==> src/rtl/clock_set_ctrl.sv <==
// clock_set_ctrl: time-of-day controller with a run mode and a button-driven set mode.
// Holds hour/minute/second as binary registers and publishes them as packed BCD.
// Optional feature macro: CLOCK_SET_TIMEOUT_EN. When it is defined, a set state
// that sees TIMEOUT_S seconds without a button press falls back to run mode.
module clock_set_ctrl #(
  parameter int TIMEOUT_S = 10
) (
  input  logic        clk,
  input  logic        rst_n,
  input  logic        tick_1hz,
  input  logic        btn_mode,
  input  logic        btn_inc,
  input  logic        btn_dec,
  output logic [31:0] hms_hex,
  output logic [1:0]  edit_field,
  output logic        running
);

  typedef enum logic [1:0] {
    RUN   = 2'd0,
    SET_H = 2'd1,
    SET_M = 2'd2,
    SET_S = 2'd3
  } state_t;

  state_t     state, state_n;
  logic [4:0] hour, hour_n;
  logic [5:0] minute, minute_n;
  logic [5:0] second, second_n;
  logic       adj_up, adj_down;

`ifdef CLOCK_SET_TIMEOUT_EN
  localparam logic [7:0] TIMEOUT_LIM = 8'(TIMEOUT_S);
  logic [7:0] idle_cnt, idle_cnt_n;
`endif

  // Binary 0..59 to two BCD digits, tens in the upper nibble.
  function automatic logic [7:0] to_bcd(input logic [5:0] v);
    logic [5:0] tens;
    logic [5:0] units;
    tens  = v / 6'd10;
    units = v - tens * 6'd10;
    return {tens[3:0], units[3:0]};
  endfunction

  // Exactly one of inc/dec is an edit; both together cancel out.
  assign adj_up   = btn_inc & ~btn_dec;
  assign adj_down = btn_dec & ~btn_inc;

  // Next-state and next-time logic: counting in RUN, single-field edits in SET_x.
  always_comb begin
    state_n  = state;
    hour_n   = hour;
    minute_n = minute;
    second_n = second;
    case (state)
      RUN: begin
        if (tick_1hz) begin
          if (second == 6'd59) begin
            second_n = 6'd0;
            if (minute == 6'd59) begin
              minute_n = 6'd0;
              hour_n   = (hour == 5'd23) ? 5'd0 : hour + 5'd1;
            end else begin
              minute_n = minute + 6'd1;
            end
          end else begin
            second_n = second + 6'd1;
          end
        end
        if (btn_mode) state_n = SET_H;
      end
      SET_H: begin
        if (btn_mode) state_n = SET_M;
        else if (adj_up) hour_n = (hour == 5'd23) ? 5'd0 : hour + 5'd1;
        else if (adj_down) hour_n = (hour == 5'd0) ? 5'd23 : hour - 5'd1;
      end
      SET_M: begin
        if (btn_mode) state_n = SET_S;
        else if (adj_up) minute_n = (minute == 6'd59) ? 6'd0 : minute + 6'd1;
        else if (adj_down) minute_n = (minute == 6'd0) ? 6'd59 : minute - 6'd1;
      end
      default: begin
        if (btn_mode) state_n = RUN;
        else if (adj_up) second_n = (second == 6'd59) ? 6'd0 : second + 6'd1;
        else if (adj_down) second_n = (second == 6'd0) ? 6'd59 : second - 6'd1;
      end
    endcase
`ifdef CLOCK_SET_TIMEOUT_EN
    // Counter holds the number of idle ticks seen so far; the tick that would
    // bring it to TIMEOUT_S ends the edit. Staying at zero in RUN gives a clean
    // start on entry to SET_H, and every button press restarts the wait.
    idle_cnt_n = idle_cnt;
    if (state == RUN) begin
      idle_cnt_n = 8'd0;
    end else if (btn_mode | btn_inc | btn_dec) begin
      idle_cnt_n = 8'd0;
    end else if (tick_1hz) begin
      if (idle_cnt + 8'd1 == TIMEOUT_LIM) begin
        state_n    = RUN;
        idle_cnt_n = 8'd0;
      end else begin
        idle_cnt_n = idle_cnt + 8'd1;
      end
    end
`endif
  end

  // State, time and decoded-state registers.
  always_ff @(posedge clk or negedge rst_n) begin
    if (!rst_n) begin
      state      <= RUN;
      hour       <= 5'd0;
      minute     <= 6'd0;
      second     <= 6'd0;
      edit_field <= 2'd0;
      running    <= 1'b1;
    end else begin
      state      <= state_n;
      hour       <= hour_n;
      minute     <= minute_n;
      second     <= second_n;
      edit_field <= state_n;
      running    <= (state_n == RUN);
    end
  end

`ifdef CLOCK_SET_TIMEOUT_EN
  // Inactivity counter register.
  always_ff @(posedge clk or negedge rst_n) begin
    if (!rst_n) idle_cnt <= 8'd0;
    else        idle_cnt <= idle_cnt_n;
  end
`endif

  // Display word lags the time registers by one clock.
  always_ff @(posedge clk or negedge rst_n) begin
    if (!rst_n) hms_hex <= 32'h0000_0000;
    else        hms_hex <= {8'h00, to_bcd({1'b0, hour}), to_bcd(minute), to_bcd(second)};
  end

endmodule

==> config.mk <==
export PLATFORM = asap7
export DESIGN_NAME = clock_set_ctrl
export DESIGN_NICKNAME = d
export VERILOG_FILES = /design/src/rtl/clock_set_ctrl.sv
export SDC_FILE = /design/constraint.sdc
export NUM_CORES = 1
export LEC_CHECK = 0
export ABC_AREA = 1
export ABC_CLOCK_PERIOD_IN_PS = 331
export BUFFER_PORTS_ARGS = -buffer_cell BUFx2_ASAP7_75t_R
export CAP_MARGIN = 20
export CORE_MARGIN = 1
export CORE_UTILIZATION = 35
export CORNER = BC
export CTS_BUF_LIST = BUFx8_ASAP7_75t_R
export CTS_CLUSTER_SIZE = 16
export DETAILED_ROUTE_END_ITERATION = 10
export GPL_TIMING_DRIVEN = 0
export SKIP_CTS_REPAIR_TIMING = 1
export SLEW_MARGIN = 0
export SYNTH_ARGS = -nofsm -noshare
export SYNTH_HDL_FRONTEND = slang
export SYNTH_SLANG_ARGS = --single-unit
==> constraint.sdc <==
# times in ps, capacitances in fF
create_clock -name clk -period 331 [get_ports clk]
set_input_delay 49.65 -clock clk [delete_from_list [all_inputs] [get_ports clk]]
set_output_delay 49.65 -clock clk [all_outputs]
set_load 2 [all_outputs]
Word-level counts from Yosys, hierarchy flattened
Index checks and enable logic that the tools add are counted.

Register bits: 44. Latch bits: 0. Bits in writable memories: 0. Bits in read-only memories: 0. Logic and storage cells: 80. Memories kept: 0.

$add $sub $neg: 9. $mul: 3. Divide/modulo/power cells: 3. Magnitude comparators: 0. Eq/ne operators: 13. Shift-type cells: 0. Multiplexer cells: 29. Bitwise operators: 5. Reduce and logical (&&, ||, !) cells: 12.

Operators with widths (count): 6-bit 2-to-1 mux (13); 5-bit 2-to-1 mux (8); 6-bit case mux with 2 select lines (2); 6-bit by 3-bit multiplier with 3-bit output (second input constant) (3); 6-bit by 1-bit adder with 6-bit output (second input constant) (2); 6-bit by 4-bit divider with 6-bit output (second input constant) (2); 6-bit == test (second input constant) (2); 6-bit zero test (2); 4-bit subtractor (3); 6-bit by 1-bit subtractor with 6-bit output (second input constant) (2); 2-bit != test (second input constant) (5); 5-bit case mux with 2 select lines (1); 2-bit 2-to-1 mux (4); 5-bit by 4-bit divider with 6-bit output (second input constant) (1); 3-bit != test (second input constant) (2); 2-bit case mux with 3 select lines (1); 6-bit AND reduction (1); 5-bit by 1-bit adder with 5-bit output (second input constant) (1); 5-bit == test (second input constant) (1); 5-bit zero test (1); 5-bit AND reduction (1); 5-bit by 1-bit subtractor with 5-bit output (second input constant) (1); 2-bit zero test (2); 4-bit AND reduction (1); 8 further kinds (12).

Depth between registers and ports, before layout
Word-level depth: 6. Depth in mapped cells: 12. Gate-level depth less buffers: 11.

Worst setup path after synthesis
OpenSTA, ideal clock, no wires.

Path kind: reg-to-reg. Start: register second[4]. End: register hms_hex[3]. Setup time: 15.0 ps. Arrival: 229.5 ps. Required time: 316.0 ps. Slack: 86.5 ps. Cell stages (with the launch flop): 12. Period minus slack after synthesis: 244.5 ps. Cell sequence: DFFASRHQNx1 INVx1 OA21x2 INVx1 OAI21x1 OR2x2 NAND2x1 AOI21x1 NOR2x1 FAx1 OAI21x1 NOR2x2.

Cells in the longest elaborated chain, start to end: 3.

RTL lines: start, declared (line 29) `logic [5:0] second, second_n;`; start signal, assigned (line 122) `second <= second_n;`; 6-bit by 4-bit divider with 6-bit output (line 41) `tens = v / 6'd10;`; 6-bit by 3-bit multiplier with 3-bit output (line 42) `units = v - tens * 6'd10;`; 4-bit subtractor (line 42); end signal, assigned (line 139) `else hms_hex <= {8'h00, to_bcd({1'b0, hour}), to_bcd(minute), to_bcd(second)};`; end, declared (line 14) `output logic [31:0] hms_hex,`.

No other way between the ends. A chain may end at the register's enable or synchronous reset.

Final worst setup path
Ends and elaborated chain as after synthesis.

==> out/metrics.json <==
{
  "status": "finished, final reports clean",
  "synth.cell_area_um2": 40.4,
  "initial_utilization_pct": 35.9,
  "core_area_um2": 113,
  "wl_m2_um": 252,
  "netlist-cell-type-count": 36,
  "fin_setup_tns_ps": 0,
  "ctsRootBufferMaster": "BUFx8",
  "io_pins": 41,
  "synth_area_per_cell_um2": 0.126,
  "flow.area_growth_from_synthesis_pct": 18.9,
  "cpPeakStageDelay_ps": 58,
  "worst_path_max_delay_cell": "DFFASRHQNx1",
  "die_h_um": 12.7,
  "cp-end-kind": "flop",
  "critical_path_arrival_ps": 285,
  "fp.dieW_um": 12.7,
  "htree_num_levels": 2,
  "crit_required_ps": 354,
  "syn_inst": 320,
  "drv_cap": 0,
  "start_kind": "flop",
  "setup-violations-final": 0,
  "p_leak_nw": 25.0,
  "final_nets": 413,
  "detail_route.drc_violations": 0,
  "finalWorstPathRequiredPeriod_ps": 261,
  "power.ir.vdd_worst_uv": 8630,
  "pre_cts_slack_ps": 71.4,
  "die_area_um2": 162,
  "m3RoutedLength_um": 301,
  "diodes": 0,
  "io_buffers": 28,
  "yosys.area.top_type_share_pct": 37.5,
  "crit_path_max_fanout": 6,
  "clk_pin_slew_worst_paths_ps": 13,
  "powerDensity_nw_per_um2": 30300,
  "clock_path_buffers": 2,
  "skew_ps": 2.52,
  "cts_sinks": 40,
  "critical_path_buf_inv_count": 2,
  "route.vias.total": 2566,
  "grt_start_max_net_pins": 41,
  "grt_use_total_pct": 4.90,
  "worst_slew_margin_rel_pct": 55.5,
  "family_with_the_most_delay_on_the_worst_path": "compound AO/OA/AOI/OAI gates",
  "fmax_mhz": 3830,
  "yosys_warnings": 1,
  "synth.top_cells.by_area": "DFFASRHQNx1 38%, NOR2x1 7.4%, INVx1 6.1%",
  "layout_worst_path_cycle_share_pct": 79.0,
  "route.m4.wl_um": 41,
  "timing.setup.critical_path_class": "flop to flop",
  "drt-total-wl_um": 612,
  "max_slew.worst_pin.slew_ps": 142,
  "fin_ws_ps": 69.6,
  "critical_path_cell_list": "INVx1 > OA21x2 > INVx1 > OAI21x1 > OR2x2 > NAND2x1 > AOI21x1 > NOR2x1 > FAx1 > OAI21x1 > NOR2x2",
  "ys_seq_area_share_pct": 37.5,
  "wl_per_cell_um": 1.26,
  "most-common-layout-cells": "56 x INVx1, 44 x BUFx2, 40 x DFFASRHQNx1, 40 x TIEHIx1, 34 x NOR2x1",
  "final_antenna_net_count": 0,
  "holdCritPathClass": "input port to async pin",
  "leading_cell_type_in_the_layout_fill_and_taps_excluded": "INVx1",
  "post-synth-top-area-cell": "DFFASRHQNx1",
  "detailed_place_hpwl_um": 478,
  "drt_iter0_drc": 54,
  "place.gp.congestion": 0.538,
  "grt_first_pass_wirelength_um": 1070,
  "cts_tree": "built",
  "gr-total-overflow": 0,
  "post_route_cells_drive_above_1_share_pct": 28.6,
  "first_pass_iters": 3,
  "ys_seq_elements": 40,
  "number_of_global_route_vias_before_repair": 2487,
  "avgViaCountPerCell": 5.30,
  "final-max-slew-violation-count": 0,
  "clock_latency_ps": 37,
  "cts_made_buffers": 5,
  "rsz0062_at_grt": "false",
  "finalHoldViolations": 0,
  "rows": 39
}
-- worst reg2reg max path, stage by stage (launching register included) --
cell and delay [ps]:
DFFASRHQNx1 58, INVx1 25, OA21x2 22, INVx1 8
OAI21x1 23, OR2x2 22, NAND2x1 7, AOI21x1 21
NOR2x1 16, FAx1 21, OAI21x1 17, NOR2x2 8
-- path summary, 6_finish.rpt --
check | cells after the start | from | slack [ps] | end
max | 11 | second[4]$_DFFE_PN0P_ | 70 | hms_hex[3]$_DFF_PN0_
min | 1 | rst_n | 33 | minute[5]$_DFFE_PN0P_
max reg2reg | 11 | second[4]$_DFFE_PN0P_ | 70 | hms_hex[3]$_DFF_PN0_
min reg2reg | 1 | minute[0]$_DFFE_PN0P_ | 44 | hms_hex[8]$_DFF_PN0_
max in group asynchronous | 1 | rst_n | 247 | running$_DFF_PN1_
min in group clk | 2 | btn_mode | 33 | state[0]$_DFF_PN0_
-- per-layer routing --
layer	share of wire, %	vias to the layer above	global-route usage (%)
M4	6.7	22	1.81
M7	0	-	0
M5	2.6	0	1.44
M6	0	0	0
M2	41	1365	10.9
M3	49	95	9.81
M1	-	1084	-
-- cells by family (layout without fill, tap and decap cells) --
| group | Yosys count | count (layout) | share of synthesized area [%] |
|---|---|---|---|
| simple gates | 103 | 103 | 23.3 |
| xor+xnor | 17 | 17 | 6.82 |
| other cells | 2 | 52 | 0.217 |
| buf+inv | 86 | 122 | 12.6 |
| compound gates | 70 | 70 | 18.5 |
| flops | 40 | 40 | 37.5 |
| fa+ha+maj | 2 | 2 | 1.01 |
-- stage by stage --
step / util [%] / hold slack (ps) / std cells / cell area [um2] / power, mW
after floorplan: - / 23.9 / 370 / 42.6 / 1.20
after global placement: 41.7 / 44.3 / 476 / 46.9 / 1.31
after detailed placement: 41.7 / 45.2 / 476 / 46.9 / 1.32
after CTS: 42.7 / 32.8 / 484 / 48.0 / 1.47
after global routing: 42.7 / 32.1 / 484 / 48.0 / 1.52
final: 42.7 / 32.6 / 484 / 48.0 / 1.46
-- flip-flops by register name, indices dropped and copies added (netlist names) --
signal	flops
second	6
state	2
minute	6
running	1
hms_hex	20
hour	5
-- cells in the mapped netlist, drive strengths merged --
master      n
AOI21       8
OAI21      17
XNOR2       1
AND4        1
TIEHI       1
TIELO       1
AOI22       3
OR4         2
OR3         2
AND3       12
OA211       1
INV        63
NAND2      30
OAI22       2
DFFASRHQN  40
AO32        1
OA21       12
AO22        2
NOR2       36
AND2       15
NAND3       2
BUF        23
AO21       24
FA          2
XOR2       16
OR2         3
-- where the power goes --
| group | switching, mW | leakage (nW) | total, mW | internal [mW] |
|---|---|---|---|---|
| clock | 0.0703 | 0.957 | 0.145 | 0.0743 |
| sequential | 0.0515 | 4.60 | 0.361 | 0.310 |
| combinational | 0.520 | 19.5 | 0.952 | 0.432 |
| total | 0.642 | 25.0 | 1.46 | 0.815 |
-- cell type report --
class	instances	area, um2
Tap cell	78	2.27
Buffer	23	2.07
Clock buffer	5	0.875
Tie cell	52	2.27
Fill cell	620	64.5
Multi-Input combinational cell	192	20.1
Timing Repair Buffer	28	2.04
Inverter	63	3.02
Sequential cell	40	15.2
Clock inverter	3	0.262
Note: power is estimated with default switching activity, not from simulation.
